==> config.mk <==
export PLATFORM = ihp-sg13g2
export DESIGN_NAME = fetch_sequencer
export DESIGN_NICKNAME = d
export VERILOG_FILES = /design/src/rtl/fetch_sequencer.sv
export SDC_FILE = /design/constraint.sdc
export NUM_CORES = 1
export LEC_CHECK = 0
export BUFFER_PORTS_ARGS = -buffer_cell sg13g2_buf_2
export CAP_MARGIN = 5
export CORE_MARGIN = 17
export CORE_UTILIZATION = 31
export CTS_BUF_LIST = sg13g2_buf_4 sg13g2_buf_8
export DETAILED_ROUTE_END_ITERATION = 8
export HOLD_SLACK_MARGIN = 0.1
export SYNTH_ARGS = -nofsm -noshare
export SYNTH_HDL_FRONTEND = slang
export SYNTH_SLANG_ARGS = --single-unit
==> constraint.sdc <==
create_clock -name CLK -period 1.4 [get_ports CLK]
set_clock_uncertainty 0.05 [all_clocks]
set_input_delay 0.14 -clock CLK [delete_from_list [all_inputs] [get_ports CLK]]
set_output_delay 0.14 -clock CLK [all_outputs]
set_load 0.01 [all_outputs]
==> src/rtl/fetch_sequencer.sv <==
// fetch_sequencer: multi-cycle FETCH/EXEC sequencer for the 9-bit core.
// Owns the program counter, handshakes with instruction memory, loads the
// instruction register, gates architectural writes and counts retirements.
module fetch_sequencer #(
  parameter int PC_W       = 10,
  parameter int START_ADDR = 0,
  parameter int CNT_W      = 16
) (
  input  logic             CLK,
  input  logic             reset,
  input  logic             start,
  input  logic             InstrValid,
  input  logic             Branch,
  input  logic             BranchTaken,
  input  logic [PC_W-1:0]  Target,
  input  logic             HALT,
  output logic [PC_W-1:0]  PC,
  output logic             InstrReq,
  output logic             IR_en,
  output logic             ExecEn,
  output logic             Done,
  output logic [CNT_W-1:0] Retired
);

  localparam logic [PC_W-1:0] LP_START = PC_W'(START_ADDR);

  typedef enum logic [1:0] {
    S_IDLE  = 2'd0,
    S_FETCH = 2'd1,
    S_EXEC  = 2'd2,
    S_DONE  = 2'd3
  } state_t;

  state_t           r_state;
  logic [PC_W-1:0]  r_pc;
  logic [CNT_W-1:0] r_retired;
  logic             r_instr_req;
  logic             r_exec_en;
  logic             r_done;
  logic             w_ir_en;

  // Sequencer FSM: state, PC, retirement counter and registered strobes.
  // The registered strobes are set on the transition into the state that
  // owns them so they exactly track FETCH / EXEC / DONE.
  always_ff @(posedge CLK) begin
    if (reset) begin
      r_state     <= S_IDLE;
      r_pc        <= LP_START;
      r_retired   <= '0;
      r_instr_req <= 1'b0;
      r_exec_en   <= 1'b0;
      r_done      <= 1'b0;
    end else begin
      case (r_state)
        S_IDLE, S_DONE: begin
          if (start) begin
            r_state     <= S_FETCH;
            r_pc        <= LP_START;
            r_retired   <= '0;
            r_instr_req <= 1'b1;
            r_done      <= 1'b0;
          end
        end
        S_FETCH: begin
          if (InstrValid) begin
            r_state     <= S_EXEC;
            r_instr_req <= 1'b0;
            r_exec_en   <= 1'b1;
          end
        end
        S_EXEC: begin
          r_exec_en <= 1'b0;
          if (r_retired != {CNT_W{1'b1}}) begin
            r_retired <= r_retired + 1'b1;
          end
          // Halt wins over a taken branch; PC stays on the halt instruction.
          if (HALT) begin
            r_state <= S_DONE;
            r_done  <= 1'b1;
          end else begin
            r_state     <= S_FETCH;
            r_instr_req <= 1'b1;
            if (Branch && BranchTaken) begin
              r_pc <= Target;
            end else begin
              r_pc <= r_pc + 1'b1;
            end
          end
        end
        default: begin
          r_state     <= S_IDLE;
          r_instr_req <= 1'b0;
          r_exec_en   <= 1'b0;
          r_done      <= 1'b0;
        end
      endcase
    end
  end

  // IR load is the only Mealy strobe: accept the word in the cycle memory
  // reports it valid. Strobes are also held low while reset is asserted.
  always_comb begin
    w_ir_en = r_instr_req & InstrValid & ~reset;
  end

  assign PC       = r_pc;
  assign Retired  = r_retired;
  assign InstrReq = r_instr_req & ~reset;
  assign IR_en    = w_ir_en;
  assign ExecEn   = r_exec_en & ~reset;
  assign Done     = r_done & ~reset;

endmodule

==> results.md, run 1 <==
- Status: completed
- Clock tree buffer depth: 2
- WL per Instance: 21.6 um
- Cell Count, Final, Fillers Out: 336
- H-tree Lvls: 3
- Initial Util: 32.0%
- Top cell type's share of synthesized area: 44.5%
- Setup crit start kind: register
- Initial DRC Count: 98
- Fill count: 684
- First-pass GRT wire length: 11700 um
- Placer congestion estimate: 0.486
- Top cell by count, worst path: o21ai_1
- Setup violators final: 0
- Critical R2R Launch: Retired[1]
- R2r setup slk: 0.11 ns
- Worst-path maximum fanout: 7
- Remaining Overflow, GRT: 0
- Max incr delay on CP: 0.22 ns
- # Taps: 0
- # DRC: 0
- Metal3 wire length: 3450 um
- Gr usage total: 5.29%
- Yosys warns: 1
- CTS tree: done
- Crit Path Class: reg -> reg
- Final min period: 1.29 ns
- Max Freq: 773 MHz
- Critical Path RT: 1.43 ns
- Die W: 139 um
- Final wirelength: 7240 um
- Mean Syn Cell Area: 14.8 sq um
- Cell Rows: 27
- Tot Pwr: 1.89 mW
- Num ports: 47
- Pleak: 411 nW
- Synthesized area: 3410 sq um
- CP top delay family: simple AND/OR/NAND/NOR gates
- Clock-pin slew on the worst setup and hold paths: 0.04 ns
- Register area share after synthesis: 44.5%
- Highest-delay cell along the critical path: dfrbpq_2
- Vias per inst: 5.70
- Synth Instances: 231
- Multi-input gate area: 1670 sq um
- Pre-Repair DR Iteration Count: 4
- Hold crit path type: in -> reg
- Worst r2r dst: Retired[4]
- Seq cells post-synth: 31
- Worst R2R Path Depth: 7
- Clk Latency, worst-skew pair: 0.22 ns
- Post-Place Cells: 315
- Arr. time, crit path: 1.33 ns
- Crit path cell chain: and4_2, nand4_1, o21ai_1, buf_2, buf_1, a22oi_1, o21ai_1
- Die area: 19300 sq um
- Worst Hold Depth: 3
- Synth Flop Type: dfrbpq_1
- Share of cells above drive strength 1: 20.2%
- CTS buffer count: 9
- Antenna diode count: 0
- Final-stage net count: 354
- Largest net degree at the start of global routing: 9
- Hold_sp: Target[4]
- Slew @ Worst Pin: 0.177 ns
- Worst setup EP type: register
- Slew Limit Headroom: 93.0%
- Vias: 1916
- Post-route ant nets: 0
- Distinct cells, synth: 29
- Max-fanout violation count: 0
- Vias in the first global route: 1952
- Dpl hpwl: 5660 um
- Power per cell area: 434 nW/um^2
- Area grow syn2layout: 27.6%
- Metal4 WL: 137 um
- Die height: 139 um
- Final Hold Viols: 0
- WHS Endpoint: PC[4]
- Register Area: 1530 sq um
- Core Area: 10700 sq um
- Top Metal Used: Metal5
- Buf/Inv on CP: 2
- Fin crit share: 92.4%
- Clock root buffer master: buf_4
- Dominant cell type by area after synthesis: dfrbpq_1
- Initial antenna violation count: 0
- Slew Limit Fails: 0
- Max Cap Violations: 0
- CTS sink count: 31
- # port buffers: 46
- Routed length on Metal2: 3660 um
- Top post-synthesis cells by area: dfrbpq_1, o21ai_1, a22oi_1
- Peak supply drop: 4.99 mV
==> layout make-up <==
| type | instances | share of cell area [%] |
|---|---|---|
| timing repair buffer | 79 | 16.6 |
| clock buffer | 9 | 3.00 |
| sequential | 31 | 35.1 |
| multi-input combinational | 171 | 38.3 |
| inverter | 14 | 1.79 |
| clock inverter | 1 | 0.125 |
| tie | 31 | 5.16 |
==> stage by stage <==
| step | hold WS [ns] | TNS (ns) | setup WS, ns | utilization (%) | instance area [sq um] |
|---|---|---|---|---|---|
| 5_1_grt | 0.105 | -0.00160 | -0.00160 | 40.8 | 4360 |
| 2_1_floorplan | 0.216 | 0 | 0.200 | - | 3630 |
| 3_5_place_dp | 0.246 | 0 | 0.0857 | 38.1 | 4070 |
| 3_3_place_gp | 0.239 | 0 | 0.128 | 38.1 | 4070 |
| 6_report | 0.113 | 0 | 0.106 | 40.8 | 4360 |
| 4_1_cts | 0.101 | 0 | 0.0689 | 40.4 | 4320 |
==> what timing repair did <==
action / 4_1_cts / 5_1_grt
setup buffers: 0 / 4
hold buffers: 7 / 0
endpoints found under the hold margin: 7 / 0
gates resized for setup: 0 / 5
endpoints found under the setup margin: 0 / 10
==> cell usage in the layout, fill, tap and decap left out, drive strengths merged <==
cell type and instances:
a22oi 16, nand3 13, nand4 9, nor4 3, a21o 1, nand2b 9
or4 8, buf 81, dfrbpq 31, nand2 12, inv 15, nor2 15
nor3 2, and3 3, and4 5, or2 3, a21oi 15, o21ai 32
tiehi 31, dlygate4sd3 7, and2 15, nor2b 6, a221oi 2, nand3b 2
==> metal layers <==
layer | track usage [%] | vias to the layer above
Metal1 | - | 1038
Metal2 | 12.8 | 830
Metal3 | 8.82 | 46
Metal4 | 0 | 2
Metal5 | 0 | -
==> tightest hold or removal path: stages <==
cell	delay, ns
buf_2	0.06
a22oi_1	0.08
o21ai_1	0.07
==> cells by family after synthesis <==
| kind of cell | count (synthesis) | share of synthesized area [%] |
|---|---|---|
| AO/OA/AOI/OAI | 66 | 18.8 |
| flip-flops | 31 | 44.5 |
| other | 1 | 0.213 |
| buffers and inverters | 28 | 6.48 |
| AND/OR/NAND/NOR | 105 | 30.0 |
==> flip-flops by register name, indices dropped and copies added (netlist names) <==
register and count:
r_state 2, r_done 1, PC 10, Retired 16, r_exec_en 1, r_instr_req 1
==> synthesized netlist by cell type, types with 3 or more instances <==
master	instances
dfrbpq_1	31
buf_4	3
nand3_1	13
a22oi_1	16
nand4_1	9
nand2b_1	9
or4_2	5
nor2_1	15
o21ai_1	32
and3_1	3
nor4_1	3
buf_1	8
or4_1	3
and4_1	4
inv_1	13
a21oi_1	15
nand2_1	12
or2_1	3
and2_1	15
nor2b_1	6
==> report_power, final <==
group | internal (mW) | switching [mW] | total, mW
sequential | 1.23 | 0.0151 | 1.24
clock | 0.237 | 0.211 | 0.448
combinational | 0.0875 | 0.112 | 0.200
total | 1.55 | 0.338 | 1.89
==> how the worst max path moves through the flow <==
stage | slack [ns] | startpoint | to | cells after the start
floorplan | 0.20 | Retired[1] | Retired[7] | 7
global placement | 0.13 | Retired[1] | Retired[9] | 7
detailed placement | 0.09 | Retired[1] | Retired[9] | 7
CTS | 0.07 | Retired[1] | Retired[9] | 7
global route | -0.002 | Retired[1] | Retired[3] | 7
finish | 0.11 | Retired[1] | Retired[4] | 7
(Power assumes the default switching activity.)
==> run 2: changes to the inputs <==
- ABC_AREA: not set -> 1
- SETUP_SLACK_MARGIN: not set -> 0.05
- SLEW_MARGIN: not set -> 0
==> run 2 against run 1 <==
The flow now finishes with violations (negative setup slack); first-iteration DRC count up 55%; register-to-register slack worse by 0.19 ns; sequential power up 3%; maximum frequency down 13%; wire length down 0.23%; critical path depth up 4; critical endpoint is now Retired[6].
==> results.md, run 2 <==
- Status: finished, violations left
- Failing checks: negative setup slack
- # DRC: 0 (unchanged)
- Die height: 136 um (-1.8%)
- Placed cell area: 4100 sq um (+0.89%)
- Slew @ Worst Pin: 0.178 ns (+0.00147 ns)
- Antenna diode count: 0 (unchanged)
- Synth Instances: 241 (+4.3%)
- Vias: 1893 (-1.2%)
- # port buffers: 46 (unchanged)
- Mean Syn Cell Area: 13.5 sq um (-8.7%)
- Metal4 WL: 121 um (-12%)
- Initial Util: 32.5% (+0.54 points)
- Design area: 4470 sq um (+2.7%)
- Yosys warns: 1 (unchanged)
- Worst setup path end: Retired[6]
- Buf/Inv on CP: 1 (-1)
- Top post-synthesis cells by area: dfrbpq_1, nand3_1, a21oi_1
- Fin crit share: 106% (+14 points)
- Dpl hpwl: 5570 um (-1.5%)
- Cell Rows: 26 (-3.7%)
- Final Hold Viols: 0 (unchanged)
- # Taps: 0 (unchanged)
- Gr usage total: 5.63% (+0.34 points)
- RSZ-0062 raised after global routing: true
- Initial antenna violation count: 0 (unchanged)
- Seq cells post-synth: 31 (unchanged)
- Top cell type's share of synthesized area: 46.7% (+2.2 points)
- Critical R2R Launch: Retired[1]
- Pleak: 357 nW (-13%)
- Peak supply drop: 4.62 mV (-7.5%)
- WL per Instance: 19.1 um (-12%)
- Final hold slack: 0.121 ns (+0.00772 ns)
- Share of cells above drive strength 1: 23.5% (+3.2 points)
- Post-route ant nets: 0 (unchanged)
- Crit Path Class: reg -> reg
- Dominant cell type by area after synthesis: dfrbpq_1
- Placer congestion estimate: 0.501 (+3.1%)
- R2r setup slk: -0.08 ns (-0.19 ns)
- Most common cell after layout, fill and taps aside: buf_2
- Worst setup EP type: register
- Num ports: 47 (unchanged)
- CP startpoint: Retired[1]
- Worst-path maximum fanout: 8 (+1)
- CP top delay family: simple AND/OR/NAND/NOR gates
- Clk Latency, worst-skew pair: 0.22 ns (about the same)
- Clock-pin slew on the worst setup and hold paths: 0.04 ns (about the same)
- Highest-delay cell along the critical path: dfrbpq_2
- Die area: 18600 sq um (-3.6%)
- Top cells by count, synth: inv_1, dfrbpq_1, nand3_1
- First-pass GRT wire length: 11400 um (-2.2%)
- Pre-Repair DR Iteration Count: 6 (+2)
- Remaining Overflow, GRT: 0 (unchanged)
- Hold crit path type: in -> reg
- Power per cell area: 470 nW/um^2 (+8.3%)
- Die W: 136 um (-1.8%)
- Setup slack at placement: -0.0777 ns (-0.163 ns)
- Slew Limit Fails: 0 (unchanged)
- Clock tree buffer depth: 2 (unchanged)
- Max incr delay on CP: 0.19 ns (-0.03 ns)
- Routed length on Metal2: 4290 um (+17%)
- Area grow syn2layout: 37.6%
- CTS tree: done
- Top cell by count, worst path: nor3_2
- Max-fanout violation count: 0 (unchanged)
- Vias per inst: 4.99 (-12%)
- Slew Limit Headroom: 92.9% (about the same)
- Setup violators final: 15 (+15)
- Largest net degree at the start of global routing: 9 (unchanged)
- Core Area: 10000 sq um (-6.4%)
- Register area share after synthesis: 46.7% (+2.2 points)
- Worst R2R Path Depth: 11 (+4)
- Final-stage net count: 391 (+10%)
- Max FFs per register: 16 (unchanged)
- Tot Pwr: 2.10 mW (+11%)
- Vias in the first global route: 1926 (-1.3%)
- WP depth: 11 (+4)
- Crit path cell chain: nand2_2, nor3_2, nand4_1, nor3_2, nand4_1, nor3_2, nand3_1, nand2_2, buf_8, nand3_1, a21oi_2
- Top Metal Used: Metal4
- CTS sink count: 31 (unchanged)
- Final wirelength: 7230 um (-0.23%)
- Initial DRC Count: 152 (+55%)
- H-tree Lvls: 3 (unchanged)
- Most instantiated library cell after synthesis: inv_1
- Max Cap Violations: 0 (unchanged)
- Worst r2r dst: Retired[6]
- Setup crit start kind: register
- CTS buffer count: 9 (unchanged)
- Final min period: 1.48 ns (+0.191 ns)
- Fin Setup TNS: -0.830 ns (-0.830 ns)
- Commonest non-fill, non-tap cells in the layout: buf_2, buf_1, inv_1
- Clock root buffer master: buf_4
- Critical Path RT: 1.45 ns (+0.02 ns)
- Metal3 wire length: 2810 um (-18%)
- Synth Flop Type: dfrbpq_1
- Synthesized area: 3250 sq um (-4.8%)
- Distinct cells, synth: 19 (-34%)
- Arr. time, crit path: 1.54 ns (+0.21 ns)
- Max Freq: 673 MHz (-13%)
- Final setup margin: -0.0849 ns (-0.191 ns)
-- run 2: cell types whose count changed after synthesis, sizes merged, moves of 13 or more --
cell   delta
inv      +26
and2     -15
nand3    +18
nand2    +16
a21oi    +14
o21ai    -13
a22oi    -15
-- run 2: layout make-up --
cell class	instances	area, sq um
Fill cell	658	5530
Sequential cell	31	1530
Multi-Input combinational cell	161	1470
Timing Repair Buffer	100	849
Inverter	40	229
Tie cell	31	225
Clock buffer	9	131
Clock inverter	7	38.1
-- run 2: repair_timing --
item / CTS / global route
setup buffers: 9 / 5
endpoints found under the setup margin: 19 / 27
endpoints found under the hold margin: 2 / 0
hold buffers: 2 / 0
resized for setup: 5 / 17
pin swaps: 3 / 7
-- run 2: per-stage QoR --
step                      instances  utilization (%)
after global placement          347             41.0
after CTS                       374             43.8
after global routing            379             44.7
final                           379             44.7
after floorplan                 271                -
after detailed placement        347             41.0
-- run 2: cells by family after synthesis --
kind of cell	synth area share, %
simple gates	29.9
compound gates	13.7
buf+inv	9.43
flops	46.7
other cells	0.223
-- run 2: tightest hold or removal path: cells and delay by family --
kind                   cells  cell delay (ns)
AO/OA/AOI/OAI              2             0.09
buffers and inverters      2             0.09
AND/OR/NAND/NOR            1             0.04
-- run 2: how the worst min path moves through the flow --
stage	start	endpoint	cells past startpoint
3_5_place_dp	r_instr_req	r_instr_req	2
5_1_grt	Target[8]	PC[8]	4
3_3_place_gp	r_instr_req	r_instr_req	2
2_1_floorplan	HALT	r_done	2
4_1_cts	Target[2]	PC[2]	5
6_report	Target[2]	PC[2]	5
-- run 2: per-layer routing --
metal   up-vias  GRT usage (%)
Metal2      813           15.4
Metal1     1061              -
Metal5        -              0
Metal4        0              0
Metal3       19           7.97
-- run 2: power breakdown --
part	internal [mW]	switching, mW
Sequential	1.26	0.0168
Combinational	0.124	0.213
Clock	0.250	0.237
Total	1.63	0.467
==> run 3: changes to the inputs <==
- clock period: 1.4 -> 1.6 ns (I/O delays scaled with it)
==> run 3 against run 2 <==
The flow still finishes with violations (negative setup slack); global-route usage decreased by 0.28 points; clock-buffer cell count unchanged; worst setup slack got worse by 0.019 ns; die area unchanged; hold slack improved by 0.018 ns; core utilization increased by 0.80 points; highest routed layer unchanged; combinational power decreased by 4%; largest cell class unchanged; non-clock buffer count increased by 9; design area increased by 1.8%.
==> results.md, run 3 (same netlist as run 2, synthesis figures left out) <==
- Status: finished, violations left
- Failing checks: negative setup slack
- Max FFs per register: 16 (unchanged)
- Num ports: 47 (unchanged)
- Pleak: 362 nW (+1.3%)
- Arr. time, crit path: 1.74 ns (+0.20 ns)
- Die W: 136 um (unchanged)
- Most common cell after layout, fill and taps aside: buf_1
- Final min period: 1.70 ns (+0.219 ns)
- Initial antenna violation count: 0 (unchanged)
- Hold crit path type: in -> reg
- Fin crit share: 106% (+0.42 points)
- Area grow syn2layout: 40.0%
- Cell internal pwr: 1.45 mW (-11%)
- Vias: 1972 (+4.2%)
- Pre-Repair DR Iteration Count: 4 (-2)
- # Taps: 0 (unchanged)
- Sw Ratio: 22.4% (+0.20 points)
- Slew Limit Headroom: 87.9% (-5.0 points)
- Peak supply drop: 3.54 mV (-23%)
- Final wirelength: 7270 um (+0.53%)
- H-tree Lvls: 3 (unchanged)
- Share of cells above drive strength 1: 21.1% (-2.3 points)
- RSZ-0062 raised after global routing: true
- Clock root buffer master: buf_4
- # port buffers: 46 (unchanged)
- Max-fanout violation count: 0 (unchanged)
- Final Hold Viols: 0 (unchanged)
- Fill count: 615 (-6.5%)
- Worst-path maximum fanout: 4 (-4)
- Dpl hpwl: 5170 um (-7.1%)
- Metal4 WL: 279 um (+130%)
- CTS buffer count: 9 (unchanged)
- First-pass GRT wire length: 10900 um (-4.4%)
- Power per cell area: 411 nW/um^2 (-12%)
- Metal3 wire length: 2840 um (+0.82%)
- Max Freq: 587 MHz (-13%)
- Antenna diode count: 0 (unchanged)
- Setup crit start kind: register
- Vias per inst: 5.08 (+1.8%)
- Final-stage net count: 400 (+2.3%)
- Vias in the first global route: 1880 (-2.4%)
- Setup slack at placement: 0.0357 ns (+0.113 ns)
- Slew @ Worst Pin: 0.304 ns (+0.126 ns)
- Initial Util: 32.5% (unchanged)
- Final setup margin: -0.104 ns (-0.0188 ns)
- Critical Path RT: 1.64 ns (+0.19 ns)
- Placer congestion estimate: 0.493 (-1.5%)
- # DRC: 0 (unchanged)
- Die height: 136 um (unchanged)
- WL per Instance: 18.7 um (-1.8%)
- Max Cap Violations: 0 (unchanged)
- Crit Path Class: reg -> reg
- Routed length on Metal2: 4150 um (-3.3%)
- Slew Limit Fails: 0 (unchanged)
- Die area: 18600 sq um (unchanged)
- Initial DRC Count: 200 (+32%)
- Sequential power share: 59.7% (-1.1 points)
- Commonest non-fill, non-tap cells in the layout: buf_1, buf_2, inv_1
- Remaining Overflow, GRT: 0 (unchanged)
- Gate power share: 17.4% (+1.4 points)
- Gr usage total: 5.35% (-0.28 points)
- Switching power: 420 uW (-10%)
- CTS sink count: 31 (unchanged)
- Core Area: 10000 sq um (unchanged)
- Post-route ant nets: 0 (unchanged)
- Worst setup EP type: register
- Clock tree buffer depth: 2 (unchanged)
- Clk Latency, worst-skew pair: 0.23 ns (about the same)
- Largest net degree at the start of global routing: 9 (unchanged)
- Top Metal Used: Metal4
- Fin Setup TNS: -0.113 ns (+0.717 ns)
- Clock-pin slew on the worst setup and hold paths: 0.04 ns (about the same)
- Setup violators final: 4 (-11)
- Cell Rows: 26 (unchanged)
- CTS tree: done
- Clock power share: 23.0% (-0.2 points)
## run 3: cell count changes in the layout (fill, tap and decap cells not counted), sizes merged
cell | before | now
buf | 107 | 115
dlygate4sd3 | 2 | 3
## run 3: cell type report
type | count | area (sq um) | area share (%)
Sequential cell | 31 | 1520 | 33.5
Clock buffer | 9 | 131 | 2.87
Tie cell | 31 | 225 | 4.94
Inverter | 40 | 225 | 4.94
Clock inverter | 7 | 38.1 | 0.837
Multi-Input combinational cell | 161 | 1450 | 31.9
Timing Repair Buffer | 109 | 956 | 21.0
## run 3: layer usage
layer,up-vias,global-route usage (%)
Metal5,-,0
Metal4,0,0
Metal3,48,7.60
Metal2,854,14.6
Metal1,1070,-
## run 3: metrics by stage
step | hold WS (ns) | cell area, sq um | cells | util [%] | power (mW)
finish | 0.138 | 4550 | 388 | 45.5 | 1.87
global placement | 0.251 | 3960 | 330 | 39.6 | 1.38
floorplan | 0.231 | 3480 | 271 | - | 1.30
global route | 0.122 | 4550 | 388 | 45.5 | 1.96
detailed placement | 0.255 | 3960 | 330 | 39.6 | 1.39
CTS | 0.127 | 4270 | 358 | 42.7 | 1.84
## run 3: power by group through the flow
stage	clock, mW	sequential, mW	combinational [mW]
6_report	0.430	1.12	0.325
5_1_grt	0.481	1.12	0.362
4_1_cts	0.442	1.12	0.279
3_5_place_dp	0	1.13	0.260
3_3_place_gp	0	1.13	0.255
2_1_floorplan	0	1.13	0.171
## run 3: critical path: stages (launching register included)
cell	delay, ns
dfrbpq_2	0.21
buf_1	0.08
buf_1	0.07
buf_1	0.07
buf_1	0.07
buf_1	0.06
buf_1	0.06
buf_1	0.07
buf_1	0.07
buf_1	0.06
buf_1	0.06
buf_1	0.07
buf_1	0.07
buf_1	0.07
buf_1	0.07
buf_1	0.07
inv_1	0.05
nand2b_1	0.04
nand3_1	0.08
a21oi_1	0.12
## run 3: worst paths after layout
path	cells after the start	slack (ns)	from	to
worst max-delay path	19	-0.10	Retired[0]	Retired[1]
worst min-delay path	5	0.14	Target[2]	PC[2]
worst max register to register	19	-0.10	Retired[0]	Retired[1]
worst min register to register	2	0.27	r_instr_req	r_instr_req
## run 3: what timing repair did
action | CTS | global route
setup endpoints to repair | 9 | 18
pin swaps | 1 | 2
endpoints found under the hold margin | 5 | 0
gates cloned | 0 | 0
hold buffers | 3 | 0
resized for setup | 2 | 15
setup buffers | 9 | 31
